`src/rtl/register_arbiter.sv`:
```
// Round-robin arbiter for a shared register: write/clear strobes, 1-cycle latency, registered outputs.
// Optional bus locking with a burst cap is enabled by defining REGISTER_ARBITER_LOCK_EN.
module register_arbiter #(
  parameter int BITWIDTH = 8,
  parameter int NREQ     = 4,
  parameter int MAXBURST = 4
) (
  input  logic                     iClk,
  input  logic                     iRst,
  input  logic [NREQ-1:0]          iReq,
  input  logic [NREQ*BITWIDTH-1:0] iData,
  input  logic                     iClrReq,
`ifdef REGISTER_ARBITER_LOCK_EN
  input  logic [NREQ-1:0]          iLock,
`endif
  output logic [NREQ-1:0]          oGnt,
  output logic                     oEn,
  output logic                     oClr,
  output logic [BITWIDTH-1:0]      oData
);
  localparam int PW = (NREQ > 1) ? $clog2(NREQ) : 1;

  typedef enum logic [1:0] {IDLE, WRITE, CLEAR} state_t;

  state_t        state;
  logic [PW-1:0] lastWin, rrWin, cand, win;
  logic          found;
  logic          anyReq;

  assign anyReq = |iReq;

  // Search starts one past the last winner, so the last winner is considered last.
  always_comb begin
    rrWin = lastWin;
    cand  = lastWin;
    found = 1'b0;
    for (int i = 1; i <= NREQ; i++) begin
      cand = PW'((int'(lastWin) + i) % NREQ);
      if (!found && iReq[cand]) begin
        rrWin = cand;
        found = 1'b1;
      end
    end
  end

`ifdef REGISTER_ARBITER_LOCK_EN
  localparam int CW = $clog2(MAXBURST + 1);
  logic [CW-1:0] burstCnt;
  logic          lockHit;

  // The owner keeps the bus only while it is the active writer and under its burst cap.
  assign lockHit = (state == WRITE) && iReq[lastWin] && iLock[lastWin] &&
                   (burstCnt < CW'(MAXBURST));
  assign win     = lockHit ? lastWin : rrWin;
`else
  assign win     = rrWin;
`endif

  // Strobes are decodes of the state register; no input reaches an output combinationally.
  assign oEn  = (state == WRITE);
  assign oClr = (state == CLEAR);

  always_ff @(posedge iClk) begin
    if (iRst) begin
      state   <= IDLE;
      oGnt    <= '0;
      oData   <= '0;
      lastWin <= PW'(NREQ - 1);
`ifdef REGISTER_ARBITER_LOCK_EN
      burstCnt <= '0;
`endif
    end else if (iClrReq) begin
      state <= CLEAR;
      oGnt  <= '0;
`ifdef REGISTER_ARBITER_LOCK_EN
      burstCnt <= '0;
`endif
    end else if (anyReq) begin
      state   <= WRITE;
      oGnt    <= NREQ'(1) << win;
      oData   <= iData[int'(win)*BITWIDTH +: BITWIDTH];
      lastWin <= win;
`ifdef REGISTER_ARBITER_LOCK_EN
      burstCnt <= lockHit ? burstCnt + CW'(1) : CW'(1);
`endif
    end else begin
      state <= IDLE;
      oGnt  <= '0;
`ifdef REGISTER_ARBITER_LOCK_EN
      burstCnt <= '0;
`endif
    end
  end
endmodule
```
`config.mk`:
```
export PLATFORM = asap7
export DESIGN_NAME = register_arbiter
export DESIGN_NICKNAME = d
export VERILOG_FILES = /design/src/rtl/register_arbiter.sv
export SDC_FILE = /design/constraint.sdc
export NUM_CORES = 1
export LEC_CHECK = 0
export BUFFER_PORTS_ARGS = -buffer_cell BUFx3_ASAP7_75t_R
export CAP_MARGIN = 15
export CORE_UTILIZATION = 39
export CORNER = BC
export DETAILED_ROUTE_END_ITERATION = 8
export GPL_TIMING_DRIVEN = 0
export HOLD_SLACK_MARGIN = 5.0
export PLACE_DENSITY = 0.69
export SLEW_MARGIN = 20
export SYNTH_ARGS = -nofsm -noshare
export SYNTH_HDL_FRONTEND = slang
export SYNTH_SLANG_ARGS = --single-unit
export TNS_END_PERCENT = 50
```
`constraint.sdc`:
```
# times in ps, capacitances in fF
create_clock -name iClk -period 255 [get_ports iClk]
set_clock_uncertainty 15 [all_clocks]
set_input_delay 12.75 -clock iClk [delete_from_list [all_inputs] [get_ports iClk]]
set_output_delay 12.75 -clock iClk [all_outputs]
set_load 2 [all_outputs]
```
==> metrics.md, run 1 <==
| Metric | Value |
|---|---|
| Outcome | finished, final reports clean |
| M2 wire length | ~130 um |
| Post-Syn Area | 14.7 um^2 |
| CTS root buf | BUFx2 |
| #FFs+latches synth | 16 |
| DRC | 0 |
| CORE AREA | roughly 36 um^2 |
| Critical Path End Type | flip-flop |
| HPWL Detailed | 279 um |
| DRT Pass-1 Iters | 4 |
| Crit start category | flip-flop |
| Total grt overflow | 0 |
| RSZ-0062 raised after global routing | false |
| First-pass GRT wire length | between 500 and 600 um |
| CTS sink cnt | 16 |
| Nets@finish | 242 |
| Most frequent cell after synthesis | INVx1 |
| Seq/Total Area, Yosys | 0.318 |
| Synth warn | 1 |
| Post-CTS Resized | 0 |
| Minimum clock period | around 230 ps |
| Fin Hold WS | ~6.1 ps |
| Syn-to-layout area delta | 58.0% |
| PwrDens | approximately 12000 nW/um^2 |
| WS Path Type | reg -> reg |
| Tcrit/Tclk final | 0.896 |
| Total die area | 66.1 um^2 |
| Max Slew Vio Count | 0 |
| Final RePlAce weighted congestion | 0.496 |
| Initial Util | 0.404 |
| Routed WL per cell | 1.44 um |
| Worst Path Arrival | 239 ps |
| Maximum clock insertion buffer count | 2 |
| Synth top area share | 0.318 |
| Post-synth cell types | 26 |
| Share of cells above drive strength 1 | 0.629 |
| # rows | 22 |
| Synth top area cells | DFFHQNx1, OA31x2, AO221x1, AND2x2, INVx1 |
| Relative slew slack | 0.825 |
| Compound-gate portion of the synthesized area | 0.342 |
| Port Buffers | 52 |
| WL final | 355 um |
| Chip Width | 8.13 um |
| Final core utilization | 0.639 |
| Max-cap violations | 0 |
| XOR/XNOR Fraction of Synth Area | 0 |
| Wire length on M3 | 158 um |
| Lkg Pwr | 14.8 nW |
| Vias in the first global route | 1384 |
| Skew-Pair Late Insertion Delay | 32 ps |
| Ys flop type | DFFHQNx1 |
| Syn_nets | 153 |
| Syn Area/Cell | 0.129 um^2 |
| Final WS setup | 26.6 ps |
| Largest net degree at the start of global routing | 11 |
| Pre-CTS setup slack | roughly 45 ps |
| Syn Inst Count | 114 |
| Synthesized-area fraction occupied by adder cells | 0 |
| WP data required | 266 ps |
| Total track usage | 0.0677 |
| Final hold violations | 0 |
| Post-CTS setup buffer count | 0 |
| H-tree Lvls | 1 |
| Simple-gate share of the synthesized area | 0.243 |
| Biggest area consumer among synthesized cells | DFFHQNx1 |
| Number of top-level pins | 53 |
| Final setup fails | 0 |
| Iteration-0 DRC Markers | between 40 and 50 |
| Ant diodes | 0 |
| Asr flop ratio synth | 0 |
| Worst hold path type | in -> reg |
| Worst r2r path cells | 10 |
| DR WL M4 | 33 um |
| Top cells by count, synth | INVx1, DFFHQNx1, AND2x2, AND4x1 |
| Hold depth | 4 |
| Routed via count | 1445 |
| VDD IR max | 3.18 mV |
| CTS tree | done |
| Post-route ant nets | 0 |
| Main combinational cell family by area after synthesis | compound AO/OA/AOI/OAI gates |
| Die span in y | 8.13 um |
| Worst-margin pin slew | 56.1 ps |
| Number of buffers created by CTS | 3 |
| Via density | 5.87 |
| Clock transition at the registers of the reported paths | 21 ps |
| Max Clk Rate | 4380 MHz |
| Hold_buf cts | 32 |
| Crit path max fanout | 10 |
| Setup tns final | 0 ps |
sequential cells by signal, summed over array words and instances, names as in the netlist:
name and cells:
state 2, lastWin 2, oData 8, oGnt 4
layout by cell type, fill, tap and decap left out, types with 2 or more instances in the layout:
master,instances
INVx1,19
AO32x1,7
DFFHQNx1,16
AO221x2,2
AOI21x1,3
AO221x1,7
BUFx3,52
BUFx6f,2
OR2x2,2
AND3x1,4
OA31x2,6
NAND2x1,2
OA21x2,7
AO21x1,4
AND2x2,11
AND4x1,8
BUFx2,39
routing by layer:
metal,global-route usage,part of all wire
M7,0,0
M6,0,0
M5,0.0498,0.10
M4,0.0212,0.093
M3,0.122,0.45
M2,0.142,0.36
worst max-delay path, stage by stage, from the launching register on:
cell,delay (ps)
DFFHQNx1,40
BUFx6f,17
NAND2x2,10
OA21x2,20
OR2x2,18
BUFx2,22
AND4x1,24
AO21x1,12
BUFx2,12
AO221x1,17
BUFx2,13
path summary, 6_finish.rpt:
check	startpoint	slack (ps)	end
worst max-delay path	lastWin[0]	27	oData[6]
worst min-delay path	iData[24]	6	oData[0]
worst min register to register	lastWin[0]	33	lastWin[0]
worst max register to register	lastWin[0]	27	oData[6]
report_power, final:
group          total, mW  internal (mW)  switching [mW]
registers          0.110          0.108         0.00288
clock network     0.0565         0.0254          0.0311
logic              0.120         0.0701          0.0497
cell type report:
cell class	count	area [um^2]
clock buffer	4	0.335
fill	217	13.1
timing repair buffer	84	6.88
multi-input combinational	73	8.57
buffer	6	0.583
tap	44	1.28
inverter	19	0.831
sequential	16	4.67
metrics by stage:
stage | cell area (um^2) | power, mW | cells
floorplan | 14.7 | 0.183 | 114
global placement | 20.5 | 0.218 | 210
detailed placement | 20.5 | 0.219 | 210
CTS | 23.2 | 0.287 | 246
global route | 23.2 | 0.295 | 246
finish | 23.2 | 0.287 | 246
logic make-up after synthesis:
group / Yosys count
buf+inv: 25
compound gates: 37
simple gates: 36
flops: 16
(Power assumes the default switching activity.)
==> run 2, diff against run 1 <==
--- a/config.mk
+++ b/config.mk
@@ -5,15 +5,16 @@
 export SDC_FILE = /design/constraint.sdc
 export NUM_CORES = 1
 export LEC_CHECK = 0
+export ABC_AREA = 1
 export BUFFER_PORTS_ARGS = -buffer_cell BUFx3_ASAP7_75t_R
 export CAP_MARGIN = 15
 export CORE_UTILIZATION = 39
 export CORNER = BC
 export DETAILED_ROUTE_END_ITERATION = 8
+export GPL_ROUTABILITY_DRIVEN = 0
 export GPL_TIMING_DRIVEN = 0
 export HOLD_SLACK_MARGIN = 5.0
-export PLACE_DENSITY = 0.69
-export SLEW_MARGIN = 20
+export PLACE_DENSITY = 0.66
 export SYNTH_ARGS = -nofsm -noshare
 export SYNTH_HDL_FRONTEND = slang
 export SYNTH_SLANG_ARGS = --single-unit
==> run 2 against run 1 <==
Maximum frequency shrank 5.0%. Non-clock buffer count up 22. Count of clock-buffer cells in the layout unchanged. Cell count grew 29%. Critical path depth rose by 2. Sequential share of layout area fell by 3.7 points. Register-to-register slack got worse by 12 ps. Synthesized area rose by 23%. Worst setup slack got worse by 12 ps. Total power rose by 22%. Critical path type unchanged. Critical endpoint is now oData[3]. Largest power group unchanged.
==> metrics.md, run 2 <==
| Metric | Value |
|---|---|
| Syn Inst Count | ~160 |
| Worst r2r src | lastWin[0] |
| DRT Pass-1 Iters | 3 |
| Post-route ant nets | 0 |
| Most common cell after layout, fill and taps aside | BUFx2 |
| Seq/Total Area, Yosys | 0.258 |
| Crit path max fanout | 10 |
| Fin Hold WS | between 6 and 7 ps |
| Syn_nets | 197 |
| Post-CTS setup buffer count | 0 |
| M4 Track Usage GR | 0.0266 |
| Biggest area consumer among synthesized cells | DFFHQNx1 |
| Die span in y | 8.81 um |
| CTS sink cnt | 16 |
| M2 wire length | 153 um |
| CTS tree | done |
| Worst-margin pin slew | 59.9 ps |
| DR WL M4 | 33 um |
| FF/Latch Area | 4.67 um^2 |
| Final hold violations | 0 |
| Commonest non-fill, non-tap cells in the layout | BUFx2, BUFx3, INVx1 |
| Synth top area share | 0.258 |
| Routed via count | 1575 |
| Top cells by count, synth | INVx1, OAI21x1, NOR2x1, AOI21x1, DFFHQNx1 |
| RSZ-0062 raised after global routing | false |
| Nets@finish | between 300 and 400 |
| Final instance area | between 20 and 30 um^2 |
| R2R setup slack | 15 ps |
| Number of top-level pins | 53 |
| Outcome | finished, final reports clean |
| Worst Path Arrival | ~250 ps |
| Total grt overflow | 0 |
| Max Slew Vio Count | 0 |
| Initial Util | 0.414 |
| CTS root buf | BUFx2 |
| Number of buffers created by CTS | 3 |
| Regs by FF count | oData (8), oGnt (4) |
| Vias in the first global route | roughly 1800 |
| Fillcell total | 251 |
| Worst hold path type | in -> reg |
| VDD IR max | ~2.9 mV |
| Critical path startpoint | lastWin[0] |
| Synth warn | 1 |
| Tcrit/Tclk final | 0.942 |
| Top reg by flops | oData |
| Syn-to-layout area delta | 56.9% |
| WL final | 414 um |
| Ys flop type | DFFHQNx1 |
| M2 usage | 0.130 |
| WP data required | 267 ps |
| Max Clk Rate | 4160 MHz |
| Ant diodes | 0 |
| H-tree Lvls | 1 |
| Minimum clock period | 240 ps |
| Most Crowded Layer GR | M3 |
| Critical Path End Type | flip-flop |
| Chip Width | around 8.8 um |
| Setup tns final | 0 ps |
| Clock transition at the registers of the reported paths | about 22 ps |
| Iteration-0 DRC Markers | 14 |
| Post-Syn Area | 18.1 um^2 |
| Total track usage | 0.0705 |
| # rows | 24 |
| Post-CTS Resized | 0 |
| Lkg Pwr | 17.8 nW |
| Most frequent cell after synthesis | INVx1 |
| HPWL Detailed | 312 um |
| Hold depth | 5 |
| Wire length on M3 | 206 um |
| Maximum clock insertion buffer count | 2 |
| WS Path Type | reg -> reg |
| #FFs+latches synth | 16 |
| First-pass GRT wire length | 707 um |
| Hold_sp | iData[6] |
| Final setup fails | 0 |
| M3 Use GR | 0.156 |
| Area of placed instances | between 20 and 25 um^2 |
| Port Buffers | 52 |
| Share of cells above drive strength 1 | 0.494 |
| Largest net degree at the start of global routing | 11 |
| CORE AREA | 43.7 um^2 |
| DRC | 0 |
| Via density | 4.97 |
| PwrDens | between 10000 and 15000 nW/um^2 |
| Asr flop ratio synth | 0 |
| Total die area | 77.6 um^2 |
| Largest register FFs | 8 |
| Post-synth cell types | 21 |
| Relative slew slack | 0.813 |
| Routed WL per cell | 1.31 um |
| Worst r2r path cells | 12 |
| Max-cap violations | 0 |
| Synth top area cells | DFFHQNx1, OAI21x1, AOI21x1, INVx1, NOR2x1 |
| Crit start category | flip-flop |
| Multi-input gate area | about 11 um^2 |
| Skew-Pair Late Insertion Delay | 33 ps |
| Syn Area/Cell | 0.115 um^2 |
run 2: repair_timing:
item                                   4_1_cts  5_1_grt
hold buffers                                55        0
setup endpoints to repair                    0        0
endpoints found under the hold margin        9        0
run 2: path summary, 6_finish.rpt:
path | endpoint
max | oData[3]
min | oData[6]
max reg2reg | oData[3]
min reg2reg | lastWin[1]
run 2: per-stage QoR:
| step | utilization | setup slack, ps | instances | power, mW |
|---|---|---|---|---|
| 3_5_place_dp | 0.550 | 38.2 | 258 | 0.267 |
| 6_report | 0.649 | 14.7 | 317 | 0.349 |
| 3_3_place_gp | 0.550 | 39.0 | 258 | 0.265 |
| 4_1_cts | 0.649 | 15.7 | 317 | 0.350 |
| 5_1_grt | 0.649 | 8.42 | 317 | 0.360 |
| 2_1_floorplan | - | 47.9 | 158 | 0.225 |
run 2: routing by layer:
metal	up-vias	share of wire
M7	-	0
M6	0	0
M5	0	0.048
M4	20	0.080
M3	70	0.50
M2	778	0.37
M1	707	-
run 2: power by group:
group	internal, mW	switching (mW)
Sequential	0.108	0.00337
Clock	0.0254	0.0334
Combinational	0.0884	0.0901
run 2: area by class of cell:
type / instances / share of cell area
multi-input combinational: 97 / 0.375
timing repair buffer: 107 / 0.301
sequential: 16 / 0.164
inverter: 40 / 0.0647
tap: 48 / 0.0493
buffer: 5 / 0.0329
clock buffer: 4 / 0.0118
run 2: cell families (layout without fill, tap and decap cells):
family	Yosys count	count (layout)	share of synthesized area
AND/OR/NAND/NOR	50	50	0.280
AO/OA/AOI/OAI	47	47	0.309
buffers and inverters	45	156	0.153
flip-flops	16	16	0.258
run 2: critical path, cell delays in order (launching register included):
cell	delay, ps
DFFHQNx1	45
BUFx12f	19
NAND2x2	12
INVx3	7
AOI21x1	13
NOR2x2	15
NAND2x2	26
BUFx12f	20
AND2x4	14
OAI21x1	6
BUFx2	15
OAI21x1	8
BUFx2	13
==> run 3, diff against run 2 <==
--- a/config.mk
+++ b/config.mk
@@ -8,13 +8,15 @@
 export ABC_AREA = 1
 export BUFFER_PORTS_ARGS = -buffer_cell BUFx3_ASAP7_75t_R
 export CAP_MARGIN = 15
-export CORE_UTILIZATION = 39
+export CELL_PAD_IN_SITES_DETAIL_PLACEMENT = 1
+export CELL_PAD_IN_SITES_GLOBAL_PLACEMENT = 1
+export CORE_UTILIZATION = 37
 export CORNER = BC
 export DETAILED_ROUTE_END_ITERATION = 8
 export GPL_ROUTABILITY_DRIVEN = 0
 export GPL_TIMING_DRIVEN = 0
 export HOLD_SLACK_MARGIN = 5.0
-export PLACE_DENSITY = 0.66
+export PLACE_DENSITY_LB_ADDON = 0.1
 export SYNTH_ARGS = -nofsm -noshare
 export SYNTH_HDL_FRONTEND = slang
 export SYNTH_SLANG_ARGS = --single-unit
==> run 3 against run 2 <==
Worst setup slack worse by 6.0 ps. Combinational power hardly changed. Maximum frequency is 2.5% lower. Via count is 7.1% higher. Cell count is 0.95% higher. First-iteration DRC count is 93% lower. Non-clock buffer count is 1 higher. Global-route usage is 1.2 points higher. Count of clock-buffer cells in the layout stayed put. Die area is 4.2% higher. Cell area is 0.46% higher. Register-to-register slack worse by 6 ps.
==> metrics.md, run 3 (synthesis results as in run 2) <==
| Metric | Value |
|---|---|
| Final setup fails | 0 |
| Post-route ant nets | 0 |
| Final WS setup | 8.63 ps |
| Post-CTS setup buffer count | 0 |
| Worst setup endpoint | oData[3] |
| Tcrit/Tclk final | 0.966 |
| Post-CTS Resized | 0 |
| First-pass GRT wire length | 815 um |
| Max Slew Vio Count | 0 |
| Port Buffers | 52 |
| Placed Instances | 260 |
| HPWL Detailed | 343 um |
| Final instance area | 28.5 um^2 |
| DRC | 0 |
| Largest net degree at the start of global routing | 11 |
| Top reg by flops | oData |
| WL final | 495 um |
| Maximum clock insertion buffer count | 2 |
| Minimum clock period | 246 ps |
| VDD IR max | 3.05 mV |
| Max Clk Rate | roughly 4100 MHz |
| Die span in y | between 8 and 9 um |
| Peak per-stage delay on the critical path | 46 ps |
| DRT Pass-1 Iters | 2 |
| Reg2reg end | oData[3] |
| Largest register FFs | 8 |
| WS Path Type | reg -> reg |
| Final core utilization | 0.607 |
| Worst r2r src | lastWin[0] |
| Vias in the first global route | 1802 |
| Worst hold path type | in -> reg |
| Chip Width | 8.99 um |
| Total die area | 80.9 um^2 |
| Regs by FF count | oData (8), oGnt (4) |
| CTS root buf | BUFx2 |
| Worst-margin pin slew | between 60 and 70 ps |
| Outcome | finished, final reports clean |
| Ant diodes | 0 |
| H-tree Lvls | 1 |
| Initial Util | 0.385 |
| Crit start category | flip-flop |
| Skew-Pair Late Insertion Delay | roughly 33 ps |
| Area of placed instances | 24.1 um^2 |
| Slowest cell on the critical path | DFFHQNx1 |
| Total power | ~0.35 mW |
| Number of top-level pins | 53 |
| CORE AREA | 47.0 um^2 |
| Iteration-0 DRC Markers | 1 |
| PwrDens | 12300 nW/um^2 |
| CP cell instances | BUFx12f > NAND2x2 > INVx3 > AOI21x1 > NOR2x2 > NAND2x2 > BUFx12f > AND2x4 > OAI21x1 > BUFx2 > OAI21x1 > BUFx2 |
| # rows | 25 |
| Most common cell after layout, fill and taps aside | BUFx2 |
| Number of buffers created by CTS | 3 |
| Syn-to-layout area delta | 57.6% |
| Total grt overflow | 0 |
| Hold_buf cts | 56 |
| Total track usage | 0.0821 |
| Lkg Pwr | 17.9 nW |
| Setup tns final | 0 ps |
| Fin Hold WS | 7.69 ps |
| Max-cap violations | 0 |
| Routed via count | 1687 |
| Nets@finish | 310 |
| RSZ-0062 raised after global routing | false |
| Cell Count, Final, Fillers Out | 320 |
| CTS tree | done |
| Critical Path End Type | flip-flop |
| Relative slew slack | 0.809 |
| Clock transition at the registers of the reported paths | approximately 24 ps |
| Commonest non-fill, non-tap cells in the layout | BUFx2, BUFx3, INVx1 |
| Critical path startpoint | lastWin[0] |
| Pre-CTS setup slack | 35.7 ps |
| Final hold violations | 0 |
| CTS sink cnt | 16 |
| Via density | around 5.3 |
| Routed WL per cell | 1.55 um |
| Worst r2r path cells | 12 |
| Share of cells above drive strength 1 | 0.496 |
| WP data required | 268 ps |
| Worst Path Arrival | between 200 and 300 ps |
| Crit path max fanout | 10 |
| R2R setup slack | 9 ps |
run 3: cell types whose count changed in the layout (fill, tap and decap cells not counted):
cell / previous run / this run
BUFx2: 58 / 59
run 3: area by class of cell:
cell class,instances,area [um^2]
fillers,395,18.5
well taps,50,1.46
flip-flops and latches,16,4.67
clock buffers,4,0.335
repair buffers,108,8.63
plain buffers,5,0.933
inverters,40,1.84
multi-input cells,97,10.7
run 3: critical path: cells and delay by family, from the launching register on:
kind / cells / cell delay (ps)
buf+inv: 5 / 77
flops: 1 / 46
compound gates: 3 / 28
simple gates: 4 / 69
run 3: per-layer routing:
metal	wire length, um	share of wire	up-vias	GRT usage
M7	0	0	-	0
M6	0	0	0	0
M5	26	0.053	0	0.0291
M4	25	0.051	35	0.0231
M3	261	0.53	72	0.181
M2	182	0.37	871	0.161
M1	-	-	709	-
run 3: worst min path at each step:
stage | startpoint | end | slack (ps) | cells past startpoint
4_1_cts | iReq[2] | state[0] | 8 | 4
5_1_grt | iReq[2] | state[0] | 9 | 4
3_5_place_dp | iRst | state[1] | 7 | 2
3_3_place_gp | iRst | state[1] | 7 | 2
6_report | iReq[2] | state[0] | 8 | 4
2_1_floorplan | iRst | state[1] | -6 | 1
run 3: power by group:
part           leakage, nW  internal (mW)  switching [mW]  total [mW]
Combinational         15.1         0.0885          0.0917       0.180
Clock                0.217         0.0254          0.0342      0.0596
Sequential            2.54          0.108         0.00367       0.112
Total                 17.9          0.222           0.130       0.352
